Note: the PDK is modified. The flow below ran on IHP SG13G2 with a modified .lib file, in which the cells' delays, pin capacitances and power were randomly rescaled. The results are therefore not those of the original IHP SG13G2. The other PDK files (.lef, .gds, wire RC) are unchanged.

--- config.mk ---
export PLATFORM = ihp-sg13g2
export DESIGN_NAME = fft_seq_ctrl
export DESIGN_NICKNAME = d
export VERILOG_FILES = /design/src/rtl/fft_seq_ctrl.sv
export SDC_FILE = /design/constraint.sdc
export NUM_CORES = 1
export LEC_CHECK = 0
export BUFFER_PORTS_ARGS = -buffer_cell sg13g2_buf_2
export CORE_MARGIN = 24
export CORE_UTILIZATION = 45
export DETAILED_ROUTE_END_ITERATION = 8
export GPL_TIMING_DRIVEN = 1
export LIB_FILES = /design/modified/sg13g2_stdcell_typ_1p20V_25C.lib
export PLACE_DENSITY = 0.67
export SLEW_MARGIN = 20
export SYNTH_ARGS = -nofsm -noshare
export SYNTH_HDL_FRONTEND = slang
export SYNTH_SLANG_ARGS = --single-unit
--- constraint.sdc ---
create_clock -name clk_i -period 1.3 [get_ports clk_i]
set_clock_uncertainty 0.05 [all_clocks]
set_input_delay 0.13 -clock clk_i [delete_from_list [all_inputs] [get_ports clk_i]]
set_output_delay 0.13 -clock clk_i [all_outputs]
set_load 0.05 [all_outputs]
--- src/rtl/fft_seq_ctrl.sv ---
// Sequencer for an in-place radix-2 DIT FFT: bit-reversed sample load, butterfly
// address/twiddle generation with a fixed latency pipeline per butterfly, and host RAM access.
module fft_seq_ctrl #(
  parameter int N_POINTS = 16,
  parameter int RD_LAT   = 2,
  parameter int MUL_LAT  = 1,
  parameter int ADD_LAT  = 1,
  localparam int L  = $clog2(N_POINTS),
  localparam int AW = L,
  localparam int SW = $clog2(L) + 1
) (
  input  logic          clk_i,
  input  logic          rst_i,
  input  logic          start_i,
  input  logic          abort_i,
  input  logic          read_ram_i,
  input  logic          in_valid_i,
  output logic          in_ready_o,
  output logic          wr_mem_o,
  output logic [AW-1:0] wr_addr_o,
  output logic          rd_mem_o,
  output logic [AW-1:0] rd_addr_a_o,
  output logic [AW-1:0] rd_addr_b_o,
  output logic [AW-2:0] tw_idx_o,
  output logic [SW-1:0] stage_o,
  output logic          host_sel_o,
  output logic          busy_o,
  output logic          done_o,
  output logic [3:0]    state_o
);

  localparam int TW      = AW - 1;
  localparam int BW      = AW - 1;
  localparam int MAX_LAT = (RD_LAT > MUL_LAT) ? ((RD_LAT > ADD_LAT) ? RD_LAT : ADD_LAT)
                                              : ((MUL_LAT > ADD_LAT) ? MUL_LAT : ADD_LAT);
  localparam int CW      = $clog2(MAX_LAT + 1);

  typedef enum logic [3:0] {
    IDLE    = 4'd0,
    LOAD    = 4'd1,
    RD      = 4'd2,
    MUL     = 4'd3,
    ADD     = 4'd4,
    WR_A    = 4'd5,
    WR_B    = 4'd6,
    DONE    = 4'd7,
    HOST_RD = 4'd8
  } state_t;

  // Handshake: an input sample transfers on a rising clk_i edge where in_valid_i and
  // in_ready_o are both high; in_ready_o depends only on state, never on in_valid_i.

  state_t        state;
  logic [AW-1:0] k;
  logic [BW-1:0] b;
  logic [SW-1:0] s;
  logic [CW-1:0] lat;

  logic [AW-1:0] b_ext, hmask, lo, addr_a, addr_b;
  logic [TW-1:0] tw;
  logic          k_last, b_last, s_last, aborting;

  function automatic logic [AW-1:0] bitrev(input logic [AW-1:0] v);
    logic [AW-1:0] r;
    for (int i = 0; i < AW; i++) r[i] = v[AW-1-i];
    return r;
  endfunction

  // Butterfly b at stage s pairs a = (b>>s)*2h + (b mod h) with a+h, h = 2^s.
  always_comb begin
    b_ext  = {1'b0, b};
    hmask  = (AW'(1) << s) - AW'(1);
    lo     = b_ext & hmask;
    addr_a = ((b_ext >> s) << (s + SW'(1))) | lo;
    addr_b = addr_a | (AW'(1) << s);
    tw     = TW'(lo << (SW'(L - 1) - s));
  end

  assign k_last     = (k == AW'(N_POINTS - 1));
  assign b_last     = (b == BW'(N_POINTS / 2 - 1));
  assign s_last     = (s == SW'(L - 1));
  assign aborting   = abort_i && (state != IDLE) && (state != HOST_RD);
  assign in_ready_o = (state == LOAD);
  assign state_o    = state;

  always_ff @(posedge clk_i or posedge rst_i) begin
    if (rst_i) begin
      state       <= IDLE;
      k           <= '0;
      b           <= '0;
      s           <= '0;
      lat         <= '0;
      wr_mem_o    <= 1'b0;
      wr_addr_o   <= '0;
      rd_mem_o    <= 1'b0;
      rd_addr_a_o <= '0;
      rd_addr_b_o <= '0;
      tw_idx_o    <= '0;
      stage_o     <= '0;
      host_sel_o  <= 1'b0;
      busy_o      <= 1'b0;
      done_o      <= 1'b0;
    end else begin
      wr_mem_o    <= 1'b0;
      rd_mem_o    <= 1'b0;
      done_o      <= 1'b0;
      rd_addr_a_o <= addr_a;
      rd_addr_b_o <= addr_b;
      tw_idx_o    <= tw;
      stage_o     <= s;
      host_sel_o  <= (state == HOST_RD);
      busy_o      <= (state != IDLE) && (state != HOST_RD);

      if (aborting) begin
        state <= IDLE;
        k     <= '0;
        b     <= '0;
        s     <= '0;
        lat   <= '0;
      end else begin
        case (state)
          IDLE: begin
            if (read_ram_i) begin
              state <= HOST_RD;
            end else if (start_i) begin
              state <= LOAD;
              k     <= '0;
            end
          end
          LOAD: begin
            if (in_valid_i) begin
              wr_mem_o  <= 1'b1;
              wr_addr_o <= bitrev(k);
              if (k_last) begin
                state <= RD;
                k     <= '0;
                b     <= '0;
                s     <= '0;
                lat   <= '0;
              end else begin
                k <= k + AW'(1);
              end
            end
          end
          RD: begin
            if (lat == '0) rd_mem_o <= 1'b1;
            if (lat == CW'(RD_LAT - 1)) begin
              state <= MUL;
              lat   <= '0;
            end else begin
              lat <= lat + CW'(1);
            end
          end
          MUL: begin
            if (lat == CW'(MUL_LAT - 1)) begin
              state <= ADD;
              lat   <= '0;
            end else begin
              lat <= lat + CW'(1);
            end
          end
          ADD: begin
            if (lat == CW'(ADD_LAT - 1)) begin
              state <= WR_A;
              lat   <= '0;
            end else begin
              lat <= lat + CW'(1);
            end
          end
          WR_A: begin
            wr_mem_o  <= 1'b1;
            wr_addr_o <= addr_a;
            state     <= WR_B;
          end
          WR_B: begin
            wr_mem_o  <= 1'b1;
            wr_addr_o <= addr_b;
            if (!b_last) begin
              b     <= b + BW'(1);
              state <= RD;
            end else if (!s_last) begin
              b     <= '0;
              s     <= s + SW'(1);
              state <= RD;
            end else begin
              b     <= '0;
              s     <= '0;
              state <= DONE;
            end
          end
          DONE: begin
            done_o <= 1'b1;
            state  <= IDLE;
          end
          HOST_RD: begin
            if (!read_ram_i) state <= IDLE;
          end
          default: state <= IDLE;
        endcase
      end
    end
  end

endmodule

--- ihp-sg13g2_excerpts/config.mk ---
# Excerpt of ihp-sg13g2/config.mk
# A value set with ?= is a default, which the design's own settings replace.
export DONT_USE_CELLS += \
sg13g2_lgcp_1 \
sg13g2_sighold \
sg13g2_slgcp_1 \
sg13g2_dfrbp_2
export CORE_MARGIN ?= 17.5
export PLACE_DENSITY ?= 0.65
export MIN_ROUTING_LAYER    ?= Metal2
export MAX_ROUTING_LAYER    ?= Metal5
--- ihp-sg13g2_excerpts/tech.lef ---
# Excerpt of ihp-sg13g2/lef/sg13g2_tech.lef
LAYER Metal1
  TYPE ROUTING ;
  DIRECTION HORIZONTAL ;
  PITCH 0.42 ;
  WIDTH 0.16 ;
END Metal1
LAYER Metal2
  TYPE ROUTING ;
  DIRECTION VERTICAL ;
  PITCH 0.48 ;
  WIDTH 0.20 ;
END Metal2
LAYER Metal3
  TYPE ROUTING ;
  DIRECTION HORIZONTAL ;
  PITCH 0.42 ;
  WIDTH 0.20 ;
END Metal3
LAYER Metal4
  TYPE ROUTING ;
  DIRECTION VERTICAL ;
  PITCH 0.48 ;
  WIDTH 0.20 ;
END Metal4
LAYER Metal5
  TYPE ROUTING ;
  DIRECTION HORIZONTAL ;
  PITCH 0.42 ;
  WIDTH 0.20 ;
END Metal5
# Excerpt of ihp-sg13g2/lef/sg13g2_stdcell.lef
SITE CoreSite
  CLASS CORE ;
  SIZE 0.48 BY 3.78 ;
END CoreSite
--- ihp-sg13g2_excerpts/setRC.tcl ---
# Excerpt of ihp-sg13g2/setRC.tcl
# Resistance in kohm and capacitance in pF, per um of wire. Final timing uses extracted values instead.
set_layer_rc -layer Metal2 -resistance 2.53519E-03 -capacitance 1.69121E-04
set_layer_rc -layer Metal3 -resistance 1.54329E-03 -capacitance 1.82832E-04
set_layer_rc -layer Metal4 -resistance 6.31424E-04 -capacitance 1.66454E-04
set_layer_rc -layer Metal5 -resistance 6.84051E-04 -capacitance 8.57431E-05
set_wire_rc -signal -resistance 2.07259E-03 -capacitance 1.73072E-04
set_wire_rc -clock -resistance 2.48603E-03 -capacitance 1.44812E-04
--- ihp-sg13g2_excerpts/modified/cells.lib ---
/* modified .lib (not the original values) */
/* An excerpt, not the whole library; the values are the modified ones that the flow read. Cells:
   for some kinds of gate, the type with the most instances after synthesis of the first run. It
   also covers part of the worst setup path after layout of the first run. Some of that path's arcs
   have their delay table, with only the index points near the path's slews and loads. Of an arc's
   conditions, only those that set its delay on the path are kept. Further tables are examples, with
   their first few index points only. Other cells, attributes and tables are omitted. */
/* /design/modified/sg13g2_stdcell_typ_1p20V_25C.lib (modified) */
library (sg13g2_stdcell_typ_1p20V_25C) {
  delay_model : table_lookup;
  capacitive_load_unit (1,pf);
  leakage_power_unit : "1pW";
  time_unit : "1ns";
  voltage_unit : "1V";
  nom_voltage : 1.2;
  power_lut_template (POWER_7x7ds1) {
    variable_1 : input_transition_time;
    variable_2 : total_output_net_capacitance;
  }
  lu_table_template (TIMING_DELAY_7x7ds1) {
    variable_1 : input_net_transition;
    variable_2 : total_output_net_capacitance;
  }
  power_lut_template (passive_POWER_7x1ds1) {
    variable_1 : input_transition_time;
  }
  cell (sg13g2_a21oi_1) {
    area : 9.072;
    cell_leakage_power : 290.772;
    pin (Y) {
      direction : "output";
      function : "!((A1*A2)+B1)";
      internal_power () {
        related_pin : "B1";
        rise_power (POWER_7x7ds1) {
          index_1 ("0.0186, 0.0966, 0.174");
          index_2 ("0.001, 0.0234, 0.039");
          values ( \
            "0.00410089, 0.0049191, 0.00484363", \
            "0.00399219, 0.00446402, 0.00455185", \
            "0.0042738, 0.00432404, 0.00443285" \
          );
        }
      }
    }
    pin (A1) {
      direction : "input";
      capacitance : 0.00298378;
    }
    pin (A2) {
      direction : "input";
      capacitance : 0.003019;
    }
    pin (B1) {
      direction : "input";
      capacitance : 0.00284951;
    }
  }
  cell (sg13g2_a221oi_1) {
    area : 14.5152;
    pin (Y) {
      direction : "output";
      function : "!((A1*A2)+(B1*B2)+C1)";
      timing () {
        related_pin : "C1";
        timing_sense : negative_unate;
        timing_type : combinational;
        when : "(!A1 * !A2 * B1 * !B2)";
        cell_rise (TIMING_DELAY_7x7ds1) {
          index_1 ("0.0186, 0.0966");
          index_2 ("0.0234, 0.039");
          values ( \
            "0.170914, 0.256273", \
            "0.195135, 0.280867" \
          );
        }
      }
    }
    pin (A1) {
      direction : "input";
      capacitance : 0.00293688;
    }
    pin (A2) {
      direction : "input";
      capacitance : 0.00297245;
    }
    pin (B1) {
      direction : "input";
      capacitance : 0.00289528;
    }
    pin (B2) {
      direction : "input";
      capacitance : 0.00299038;
    }
    pin (C1) {
      direction : "input";
      capacitance : 0.00282734;
    }
  }
  cell (sg13g2_and2_1) {
    area : 9.072;
    cell_leakage_power : 250.45;
    pin (X) {
      direction : "output";
      function : "(A*B)";
      timing () {
        related_pin : "A";
        timing_sense : positive_unate;
        timing_type : combinational;
        cell_rise (TIMING_DELAY_7x7ds1) {
          index_1 ("0.0186, 0.0966, 0.174");
          index_2 ("0.001, 0.0234, 0.039");
          values ( \
            "0.0676235, 0.137784, 0.182361", \
            "0.100457, 0.17161, 0.216109", \
            "0.122003, 0.193999, 0.238729" \
          );
        }
      }
    }
    pin (A) {
      direction : "input";
      capacitance : 0.00236458;
    }
    pin (B) {
      direction : "input";
      capacitance : 0.00235859;
    }
  }
  cell (sg13g2_buf_1) {
    area : 7.2576;
    cell_leakage_power : 153.341;
    pin (X) {
      direction : "output";
      function : "A";
      timing () {
        related_pin : "A";
        timing_sense : positive_unate;
        timing_type : combinational;
        cell_fall (TIMING_DELAY_7x7ds1) {
          index_1 ("0.0186, 0.0966, 0.174");
          index_2 ("0.0234, 0.039, 0.0648");
          values ( \
            "0.0971019, 0.128497, 0.180151", \
            "0.127922, 0.159377, 0.211073", \
            "0.147118, 0.17867, 0.230504" \
          );
        }
      }
    }
    pin (A) {
      direction : "input";
      capacitance : 0.00224076;
    }
  }
  cell (sg13g2_buf_4) {
    area : 14.5152;
    pin (X) {
      direction : "output";
      function : "A";
      timing () {
        related_pin : "A";
        timing_sense : positive_unate;
        timing_type : combinational;
        cell_fall (TIMING_DELAY_7x7ds1) {
          index_1 ("0.0186, 0.0966");
          index_2 ("0.001, 0.0936");
          values ( \
            "0.0562001, 0.113981", \
            "0.0898606, 0.14855" \
          );
        }
      }
    }
    pin (A) {
      direction : "input";
      capacitance : 0.00366513;
    }
  }
  cell (sg13g2_dfrbpq_1) {
    area : 48.9888;
    cell_leakage_power : 730.038;
    pin (Q) {
      direction : "output";
      function : "IQ";
    }
    pin (CLK) {
      direction : "input";
      capacitance : 0.00301895;
      internal_power () {
        rise_power (passive_POWER_7x1ds1) {
          index_1 ("0.0186, 0.0966, 0.174");
          values ( \
            "0.0124829, 0.0120464, 0.0120762" \
          );
        }
      }
    }
    pin (D) {
      direction : "input";
      capacitance : 0.00154739;
    }
    pin (RESET_B) {
      direction : "input";
      capacitance : 0.00554446;
    }
    ff (IQ,IQN) {
      clear : "RESET_B'";
      clocked_on : "CLK";
      next_state : "D";
    }
  }
  cell (sg13g2_dfrbpq_2) {
    area : 50.8032;
    pin (Q) {
      direction : "output";
      function : "IQ";
      timing () {
        related_pin : "CLK";
        timing_sense : non_unate;
        timing_type : rising_edge;
        cell_fall (TIMING_DELAY_7x7ds1) {
          index_1 ("0.0186, 0.0966, 0.174");
          index_2 ("0.001, 0.0468, 0.078");
          values ( \
            "0.141777, 0.194794, 0.224594", \
            "0.173717, 0.226673, 0.256505", \
            "0.195235, 0.248186, 0.278022" \
          );
        }
      }
    }
    pin (CLK) {
      direction : "input";
      capacitance : 0.00302918;
    }
    pin (D) {
      direction : "input";
      capacitance : 0.00155138;
    }
    pin (RESET_B) {
      direction : "input";
      capacitance : 0.00559248;
    }
    ff (IQ,IQN) {
      clear : "RESET_B'";
      clocked_on : "CLK";
      next_state : "D";
    }
  }
  cell (sg13g2_inv_1) {
    area : 5.4432;
    cell_leakage_power : 140.497;
    pin (Y) {
      direction : "output";
      function : "!(A)";
      timing () {
        related_pin : "A";
        timing_sense : negative_unate;
        timing_type : combinational;
        cell_rise (TIMING_DELAY_7x7ds1) {
          index_1 ("0.0186, 0.0966");
          index_2 ("0.001, 0.0234");
          values ( \
            "0.0185082, 0.0764072", \
            "0.0358501, 0.114641" \
          );
        }
      }
    }
    pin (A) {
      direction : "input";
      capacitance : 0.00389973;
    }
  }
  cell (sg13g2_mux2_1) {
    area : 18.144;
    cell_leakage_power : 490.215;
    pin (X) {
      direction : "output";
      function : "(!S*A0)+(S*A1)";
      timing () {
        related_pin : "A0";
        timing_sense : positive_unate;
        timing_type : combinational;
        cell_rise (TIMING_DELAY_7x7ds1) {
          index_1 ("0.0186, 0.0966");
          index_2 ("0.001, 0.0234");
          values ( \
            "0.101091, 0.191455", \
            "0.146533, 0.237323" \
          );
        }
      }
    }
    pin (A0) {
      direction : "input";
      capacitance : 0.00319763;
    }
    pin (A1) {
      direction : "input";
      capacitance : 0.0033173;
    }
    pin (S) {
      direction : "input";
      capacitance : 0.00580786;
    }
  }
  cell (sg13g2_nand2_1) {
    area : 7.2576;
    cell_leakage_power : 211.239;
    pin (Y) {
      direction : "output";
      function : "!(A*B)";
      timing () {
        related_pin : "A";
        timing_sense : negative_unate;
        timing_type : combinational;
        cell_rise (TIMING_DELAY_7x7ds1) {
          index_1 ("0.0186, 0.0966, 0.174");
          index_2 ("0.001, 0.0234");
          values ( \
            "0.0281703, 0.107707", \
            "0.0541949, 0.160596", \
            "0.0671823, 0.202502" \
          );
        }
      }
    }
    pin (A) {
      direction : "input";
      capacitance : 0.00343426;
    }
    pin (B) {
      direction : "input";
      capacitance : 0.00354396;
    }
  }
  cell (sg13g2_nor2_1) {
    area : 7.2576;
    cell_leakage_power : 204.821;
    pin (Y) {
      direction : "output";
      function : "!(A+B)";
      timing () {
        related_pin : "A";
        timing_sense : negative_unate;
        timing_type : combinational;
        cell_rise (TIMING_DELAY_7x7ds1) {
          index_1 ("0.0186, 0.0966, 0.174");
          index_2 ("0.001, 0.0234, 0.039");
          values ( \
            "0.0486596, 0.200584, 0.304727", \
            "0.0761083, 0.236686, 0.34118", \
            "0.0910229, 0.268187, 0.374014" \
          );
        }
      }
    }
    pin (A) {
      direction : "input";
      capacitance : 0.00367922;
    }
    pin (B) {
      direction : "input";
      capacitance : 0.00353206;
    }
  }
  cell (sg13g2_o21ai_1) {
    area : 9.072;
    cell_leakage_power : 326.731;
    pin (Y) {
      direction : "output";
      function : "!((A1+A2)*B1)";
      timing () {
        related_pin : "A1";
        timing_sense : negative_unate;
        timing_type : combinational;
        cell_rise (TIMING_DELAY_7x7ds1) {
          index_1 ("0.0966, 0.174, 0.3294");
          index_2 ("0.001, 0.0234, 0.039");
          values ( \
            "0.108697, 0.291876, 0.414586", \
            "0.129828, 0.323492, 0.446651", \
            "0.159805, 0.381354, 0.509684" \
          );
        }
      }
      timing () {
        related_pin : "B1";
        timing_sense : negative_unate;
        timing_type : combinational;
        when : "(!A1 * A2)";
        cell_rise (TIMING_DELAY_7x7ds1) {
          index_1 ("0.0186, 0.0966, 0.174");
          index_2 ("0.001, 0.0234, 0.039");
          values ( \
            "0.0298809, 0.118404, 0.178012", \
            "0.0569909, 0.167872, 0.228776", \
            "0.071264, 0.209133, 0.275026" \
          );
        }
        cell_fall (TIMING_DELAY_7x7ds1) {
          index_1 ("0.0966, 0.174");
          index_2 ("0.001, 0.0234, 0.039");
          values ( \
            "0.0585033, 0.187992, 0.262355", \
            "0.0710864, 0.22647, 0.305878" \
          );
        }
      }
      internal_power () {
        related_pin : "B1";
        rise_power (POWER_7x7ds1) {
          index_1 ("0.0186, 0.0966");
          index_2 ("0.001, 0.0234, 0.039");
          values ( \
            "0.00238207, 0.00310443, 0.00309371", \
            "0.00216635, 0.00277245, 0.00282726" \
          );
        }
      }
    }
    pin (A1) {
      direction : "input";
      capacitance : 0.00360756;
    }
    pin (A2) {
      direction : "input";
      capacitance : 0.00357444;
    }
    pin (B1) {
      direction : "input";
      capacitance : 0.0034343;
    }
  }
  cell (sg13g2_or2_1) {
    area : 9.072;
    cell_leakage_power : 216.003;
    pin (X) {
      direction : "output";
      function : "(A+B)";
      timing () {
        related_pin : "A";
        timing_sense : positive_unate;
        timing_type : combinational;
        cell_rise (TIMING_DELAY_7x7ds1) {
          index_1 ("0.0186, 0.0966, 0.174");
          index_2 ("0.001, 0.0234");
          values ( \
            "0.0687674, 0.149256", \
            "0.114107, 0.195234", \
            "0.143346, 0.225534" \
          );
        }
      }
    }
    pin (A) {
      direction : "input";
      capacitance : 0.00308594;
    }
    pin (B) {
      direction : "input";
      capacitance : 0.0028714;
    }
  }
  cell (sg13g2_xnor2_1) {
    area : 14.5152;
    cell_leakage_power : 307.732;
    pin (Y) {
      direction : "output";
      function : "!(A^B)";
      timing () {
        related_pin : "A";
        timing_sense : non_unate;
        timing_type : combinational;
        cell_rise (TIMING_DELAY_7x7ds1) {
          index_1 ("0.0186, 0.0966");
          index_2 ("0.001, 0.0234, 0.039");
          values ( \
            "0.0456927, 0.156589, 0.232131", \
            "0.0688278, 0.18361, 0.259458" \
          );
        }
      }
    }
    pin (A) {
      direction : "input";
      capacitance : 0.00550935;
    }
    pin (B) {
      direction : "input";
      capacitance : 0.00498654;
    }
  }
}
Results with the modified .lib:
### The excerpt's cells in the synthesized netlist of the first run

Instances and area:

| library cell | number | area of all instances (µm²) |
|---|---|---|
| dfrbpq_1 | 39 | 1910.6 |
| o21ai_1 | 27 | 244.9 |
| nor2_1 | 25 | 181.4 |
| a21oi_1 | 23 | 208.7 |
| nand2_1 | 19 | 137.9 |
| inv_1 | 15 | 81.6 |
| buf_1 | 11 | 79.8 |
| and2_1 | 6 | 54.4 |
| mux2_1 | 5 | 90.7 |
| a221oi_1 | 4 | 58.1 |
| or2_1 | 4 | 36.3 |
| buf_4 | 1 | 14.5 |
| xnor2_1 | 1 | 14.5 |
| other types (17) | 62 | 673.0 |
| all cells | 242 | 3786.5 |

### Worst setup path after layout of the first run, arc by arc

Loads are pin plus wire capacitance. Wire resistance can move a delay away from a plain table lookup.

| start of the path | value |
|---|---|
| kind | flip-flop to flip-flop |
| clock arrival at the launching flip-flop | 0.1975 ns |

Arcs:

| library cell | timing arc | transitions | input wire delay (ns) | slew at the input (ns) | load capacitance (pF) | arc delay (ns) |
|---|---|---|---|---|---|---|
| dfrbpq_2 | CLK->Q | rise->fall | 0.0000 | 0.0398 | 0.0255 | 0.1786 |
| buf_4 | A->X | fall->fall | 0.0002 | 0.0438 | 0.0387 | 0.0905 |
| buf_1 | A->X | fall->fall | 0.0001 | 0.0390 | 0.0363 | 0.1309 |
| o21ai_1 | A1->Y | fall->rise | 0.0004 | 0.1058 | 0.0061 | 0.1533 |
| o21ai_1 | B1->Y | rise->fall | 0.0001 | 0.1131 | 0.0037 | 0.0774 |
| a221oi_1 | C1->Y | fall->rise | 0.0000 | 0.0563 | 0.0301 | 0.2191 |
| o21ai_1 | A2->Y | rise->fall | 0.0006 | 0.3196 | 0.0039 | 0.1244 |
| o21ai_1 | B1->Y | fall->rise | 0.0000 | 0.0787 | 0.0025 | 0.0578 |

| end of the path | value |
|---|---|
| data arrival time | 1.2309 ns |
| data required time | 1.3379 ns |
| path slack | 0.1070 ns |

Results with the modified .lib:
==> key figures, run 1 <==
Run status
  – Status: finished clean

Global route
  – GR Util Metal3: 8.71%
  – First-pass GRT wire length: 11.4 mm
  – Vias in the first global route: 1886
  – Metal4 Usage GRT: 0%
  – Metal2 GRT Util: between 10% and 20%
  – Grt ovf: 0
  – GRT busiest layer: Metal2
  – Initial antenna violation count: 0
  – Tot GR Track Use: under 10%
  – Largest net degree at the start of global routing: 9

Final layout
  – Area delta synth->final: 16.6%
  – Fin nets: 315
  – N_diodes: 0
  – Register Area: 1920 sq um
  – Fraction of layout cells with a size suffix above 1: 18.9%
  – Footprint of the multi-input gates: 1640 sq um
  – Utilization after layout: 55.4%
  – Layout fillers: 466

STA
  – Final Critical Period: 1.19 ns
  – Hold WS: 0.0430 ns
  – # setup viols final: 0
  – Max-fanout violation count: 0
  – RSZ-0062 raised after global routing: no
  – Fin. Hold Viols: 0
  – Fmax: 0.838 GHz
  – Fin. max-slew vios: 0
  – Worst Tran Pin Value: 0.320 ns
  – Final worst-path cycle share: approximately nine tenths
  – Slew Limit Headroom: a little under 90%

Power
  – Pwr Total: 3.19 mW
  – Clk pwr share: 26.6%
  – Int Power: 2.66 mW
  – Highest ir drop seen on vdd: 14.9 mV
  – Sequential fraction of design power: 61.3%
  – Leakage: about 540 nW
  – Switching Power: ~0.52 mW
  – Switching Share: 16.5%
  – Pwr Density: 722 nW/um^2
  – Comb power frac: 12.1%

Clock network
  – Clock Path Buffers: 2
  – PostCTS Resize Cnt: 0
  – TritonCTS clock tree: done
  – Number of CTS-inserted buffers: 9
  – CTS sink count: 39
  – Postcts setup bufs: 0
  – Hold buffers post-CTS: 0
  – Worst skew pair latency: 0.20 ns
  – Worst-path clk slew: approximately 0.040 ns
  – Max H-tree Level: 3
  – Root buf cell: buf_4

Worst setup path
  – Crit-path cells: buf_4 > buf_1 > o21ai_1 > o21ai_1 > a221oi_1 > o21ai_1 > o21ai_1
  – Worst R2R Path Depth: 7
  – Startpoint Class: register
  – Slowest cell on crit path: a221oi_1
  – R2r setup slk: 0.11 ns
  – Worst Setup EP: s[0]
  – Arr. time, crit path: 1.23 ns
  – WP data required: 1.34 ns
  – Kind of critical path: reg -> reg
  – CP Capture Type: register
  – CP max stage delay: 0.22 ns
  – RR Endpoint: s[0]
  – Most common cell on crit path: o21ai_1
  – Critical path peak fanout: 8
  – Reg-to-reg startpoint: state_o[1]
  – Worst Setup SP: state_o[1]

Floorplan
  – Initial Utilization: 47.5%
  – Die area: 19500 sq um
  – Die extent in x: 140 microns
  – Core area: 7970 sq um
  – Rows: 23
  – N_taps: 0
  – # IOs: 34
  – DIE HEIGHT: 140 microns

Worst hold path
  – Hold Path Class: in -> reg
  – Worst Hold Depth: 2

Drt
  – Initial DRT Pass Iterations: 4
  – Drt total wl: 7.16 mm
  – Vias per inst: around 6.1
  – Post-route ant nets: 0
  – Drt drc: 0
  – WL/cell: 22.9 microns
  – Iter 0 DRT Violations: 109
  – Vias: 1898

Job
  – Max-cap violations: 0

Placement
  – Final GP Congestion: between 0.5 and 0.6
  – DP HPWL: roughly 5.7 mm
  – PortBufs: 33

Synth
  – Cells after synthesis: 242
  – Syn Nets: roughly 250
  – Post-synth cell types: 30
  – Sequential share of the synthesized area: 50.5%
  – #FFs+latches synth: 39
  – Synth Flop Type: dfrbpq_1
  – Syn avg cell area: 15.6 sq um
  – Synthesized cell area: 3790 sq um
  – Yosys warning total: 1
==> state kept, by name, summed over array words and instances (netlist names) <==
signal,flops
b,3
busy_o,1
done_o,1
host_sel_o,1
k,4
lat,2
rd_addr_a_o,4
rd_addr_b_o,4
rd_mem_o,1
s,3
stage_o,3
state_o,4
tw_idx_o,3
wr_addr_o,4
wr_mem_o,1
==> layer usage <==
| metal | wire, microns | share of wire, % | up-vias |
|---|---|---|---|
| Metal5 | 35 | 0.49 | - |
| Metal4 | 193 | 2.7 | 2 |
| Metal3 | 3350 | 47 | 43 |
| Metal2 | 3580 | 50 | 848 |
| Metal1 | - | - | 1005 |
==> worst max-delay path: cells and delay by family (launching register included) <==
family	cells	cell delay [ns]
buf+inv	2	0.22
flops	1	0.18
compound gates	5	0.63
==> cell usage after synthesis, types with 2 or more instances <==
cell | instances | area (sq um)
o21ai_1 | 27 | 245
nor2_2 | 2 | 21.8
nor2b_1 | 6 | 54.4
nor2_1 | 25 | 181
a22oi_1 | 5 | 54.2
nand2_1 | 19 | 138
a221oi_1 | 4 | 58.1
inv_1 | 15 | 81.6
nand2b_1 | 14 | 127
a21oi_1 | 23 | 209
nor4_1 | 3 | 32.7
a21o_1 | 6 | 76.2
nor3_1 | 8 | 72.6
and2_1 | 6 | 54.4
or2_1 | 4 | 36.3
nand3_1 | 7 | 63.5
dfrbpq_1 | 39 | 1910
mux2_1 | 5 | 90.7
nand4_1 | 2 | 21.8
buf_1 | 11 | 79.8
buf_2 | 2 | 18.1
==> power by group through the flow <==
stage          clock network (mW)  logic, mW  registers [mW]
2_1_floorplan                   0      0.166            2.06
3_3_place_gp                    0      0.390            1.97
3_5_place_dp                    0      0.389            1.98
4_1_cts                     0.874      0.393            1.95
5_1_grt                     0.920      0.414            1.96
6_report                    0.847      0.386            1.95
==> per-stage QoR <==
step                instances  worst slack (ns)  area (sq um)  TNS, ns
CTS                       312             0.125          4410        0
detailed placement        298             0.139          4240        0
global route              312            0.0221          4410        0
global placement          298             0.146          4240        0
floorplan                 242            -0.119          3800   -0.414
finish                    312             0.107          4410        0
==> final cells by class <==
| cell class | instances | share of cell area, % |
|---|---|---|
| multi-input combinational | 173 | 37.2 |
| timing repair buffer | 71 | 13.6 |
| sequential | 39 | 43.4 |
| inverter | 15 | 1.85 |
| clock buffer | 14 | 3.95 |
==> kinds of logic after synthesis <==
logic type | share of synthesized area [%]
multiplexers | 2.40
flip-flops | 50.5
AND/OR/NAND/NOR | 23.5
AO/OA/AOI/OAI | 17.0
XOR/XNOR | 0.383
buffers and inverters | 6.33
==> cells in the final DEF, fill, tap and decap left out, types with 2 or more instances in the layout <==
master    instances
a221oi_1          4
and2_1            6
o21ai_1          27
buf_1            35
nor2_2            2
buf_2            38
nand2_1          19
a22oi_1           5
nor4_1            3
nand3_1           7
nor2_1           25
nand4_1           2
buf_4            12
nand2b_1         14
dfrbpq_1         36
inv_1            15
nor2b_1           6
or2_1             4
a21o_1            6
nor3_1            7
mux2_1            5
dfrbpq_2          3
nor3_2            2
a21oi_1          23
==> worst min-delay path by stage <==
| stage | from | to | slack, ns |
|---|---|---|---|
| detailed placement | wr_addr_o[0] | wr_addr_o[0] | 0.19 |
| global route | read_ram_i | state_o[3] | 0.008 |
| CTS | read_ram_i | state_o[3] | 0.02 |
| global placement | wr_addr_o[2] | wr_addr_o[2] | 0.20 |
| finish | read_ram_i | state_o[3] | 0.04 |
| floorplan | s[2] | stage_o[2] | 0.11 |
(Power assumes the default switching activity.)
==> inputs of run 2 (changes only) <==
==> constraint.sdc (replaced) <==
create_clock -name clk_i -period 1.3 [get_ports clk_i]
set_clock_uncertainty 0.05 [all_clocks]
set_input_delay 0.26 -clock clk_i [delete_from_list [all_inputs] [get_ports clk_i]]
set_output_delay 0.26 -clock clk_i [all_outputs]
set_load 0.05 [all_outputs]
Results with the modified .lib:
==> run 2 against run 1 <==
Against the previous run: global-route usage up 0.12 points; utilization up 2.0 points; clock power up 5.0%; critical path depth down 3; combinational power up 5.7%; final area up 3.5%; first-iteration DRC count up 28%; critical path type is now reg -> out.
==> key figures, run 2 (synthesis results as in run 1) <==
STA
  – Hold WS: 0.170 ns (+0.127 ns)
  – # setup viols final: 0 (unchanged)
  – Post-route setup TNS: 0 ns (unchanged)
  – Worst Tran Pin Value: 0.247 ns (-0.0726 ns)
  – Fin. Hold Viols: 0 (unchanged)
  – Max-fanout violation count: 0 (unchanged)
  – Slew Limit Headroom: 90.1% (+2.9 points)
  – Fmax: 0.798 GHz (-4.8%)
  – Fin. max-slew vios: 0 (unchanged)
  – RSZ-0062 raised after global routing: yes
  – Final Critical Period: 1.25 ns (+0.0606 ns)
  – Final worst-path cycle share: 96.4% (+4.7 points)

Clock network
  – Hold buffers post-CTS: 0 (unchanged)
  – Number of CTS-inserted buffers: 9 (unchanged)
  – Worst-path clk slew: 0.05 ns (about the same)
  – Worst skew pair latency: 0.20 ns (about the same)
  – TritonCTS clock tree: done
  – Root buf cell: buf_4
  – CTS sink count: 39 (unchanged)
  – Max H-tree Level: 3 (unchanged)
  – Clock Path Buffers: 2 (unchanged)

Job
  – Max-cap violations: 0 (unchanged)

Placement
  – PortBufs: 33 (unchanged)
  – DP HPWL: 5.81 mm (+2.4%)
  – Placed Instance Area: 4250 sq um (+0.21%)
  – Final GP Congestion: 0.505 (+0.80%)

Global route
  – Largest net degree at the start of global routing: 9 (unchanged)
  – Tot GR Track Use: 5.36% (+0.12 points)
  – Initial antenna violation count: 0 (unchanged)
  – First-pass GRT wire length: 11.8 mm (+3.3%)
  – Grt ovf: 0 (unchanged)
  – Vias in the first global route: 1975 (+4.7%)

Worst setup path
  – Arr. time, crit path: 0.94 ns (-0.29 ns)
  – Critical path peak fanout: 7 (-1)
  – Kind of critical path: reg -> out
  – Startpoint Class: register
  – WP data required: 0.99 ns (-0.35 ns)
  – CP Capture Type: output pin

Power
  – Switching Power: 0.542 mW (+3.2%)
  – Sequential fraction of design power: 60.1% (-1.2 points)
  – Highest ir drop seen on vdd: 4.86 mV (-67%)
  – Leakage: 519 nW (-4.4%)
  – Pwr Density: 711 nW/um^2 (-1.6%)
  – Int Power: 2.71 mW (+1.7%)
  – Switching Share: 16.7% (+0.20 points)
  – Clk pwr share: 27.4% (+0.8 points)
  – Comb power frac: 12.6% (+0.5 points)

Drt
  – Post-route ant nets: 0 (unchanged)
  – WL/cell: 22.7 microns (-1.1%)
  – Initial DRT Pass Iterations: 4 (unchanged)
  – Drt total wl: 7.49 mm (+4.6%)
  – Vias per inst: 5.80 (-4.7%)
  – Iter 0 DRT Violations: 139 (+28%)
  – Vias: 1913 (+0.79%)
  – Drt drc: 0 (unchanged)

Final layout
  – Utilization after layout: 57.3% (+2.0 points)
  – Most frequent cells in the layout: 51 x buf_1, 40 x buf_2, 36 x dfrbpq_1
  – N_diodes: 0 (unchanged)
  – Fin nets: 331 (+5.1%)
  – Commonest non-fill, non-tap cell in the layout: buf_1
  – Area delta synth->final: 20.7%
  – Design area: 4570 sq um (+3.5%)
  – Fraction of layout cells with a size suffix above 1: 18.8% (-0.12 points)

Floorplan
  – Die area: 19500 sq um (unchanged)
  – Core area: 7970 sq um (unchanged)
  – DIE HEIGHT: 140 microns (unchanged)
  – Initial Utilization: 47.5% (unchanged)
  – Die extent in x: 140 microns (unchanged)
  – N_taps: 0 (unchanged)
  – Rows: 23 (unchanged)
  – # IOs: 34 (unchanged)

Run status
  – Status: finished clean

Worst hold path
  – Hold Path Class: in -> reg
-- run 2: changes by cell type in the layout (fill, tap and decap cells not counted) --
cell,before,now
buf_1,35,51
buf_2,38,40
buf_4,12,10
buf_8,0,2
nor2_1,25,24
nor2_2,2,3
-- run 2: repair_timing --
item	CTS	global route
endpoints found under the hold margin	0	0
gates cloned	0	0
setup buffers	1	13
endpoints found under the setup margin	1	8
pin swaps	2	3
gates resized for setup	2	2
-- run 2: power groups by stage --
stage | sequential [mW] | clock (mW) | combinational (mW)
final | 1.95 | 0.889 | 0.408
after detailed placement | 1.97 | 0 | 0.397
after floorplan | 2.06 | 0 | 0.166
after global placement | 1.97 | 0 | 0.395
after global routing | 1.95 | 0.949 | 0.439
after CTS | 1.95 | 0.908 | 0.409
-- run 2: routing by layer --
metal / GRT usage (%) / vias to the layer above / routed length, microns
Metal1: - / 1029 / -
Metal2: 12.9 / 834 / 3770
Metal3: 8.97 / 50 / 3460
Metal4: 0.0473 / 0 / 261
Metal5: 0 / - / 0
-- run 2: path summary, 6_finish.rpt --
check / start / end / slack (ns) / depth (start not counted)
worst max-delay path: state_o[2] / in_ready_o / 0.05 / 4
max in group asynchronous: rst_i / b[1] / 0.62 / 4
min in group asynchronous: rst_i / state_o[3] / 0.29 / 2
worst min-delay path: read_ram_i / state_o[3] / 0.17 / 2
worst min register to register: wr_addr_o[0] / wr_addr_o[0] / 0.20 / 2
worst max register to register: state_o[2] / b[1] / 0.07 / 8
-- run 2: stage by stage --
step	instances	power, mW	worst slack (ns)
CTS	317	3.27	0.00106
detailed placement	300	2.37	0.0438
floorplan	242	2.23	-0.119
global route	330	3.34	-0.0348
global placement	300	2.37	0.0769
finish	330	3.25	0.0464
-- run 2: critical path, cell delays in order, from the launching register on --
cell	delay, ns
dfrbpq_2	0.19
buf_8	0.08
or2_1	0.18
nor3_2	0.17
buf_8	0.12
-- run 2: cell type report --
| cell class | instances | area, sq um |
|---|---|---|
| fillers | 466 | 3400 |
| clock buffers | 16 | 189 |
| inverters | 15 | 81.6 |
| flip-flops and latches | 39 | 1920 |
| repair buffers | 87 | 737 |
| multi-input cells | 173 | 1650 |
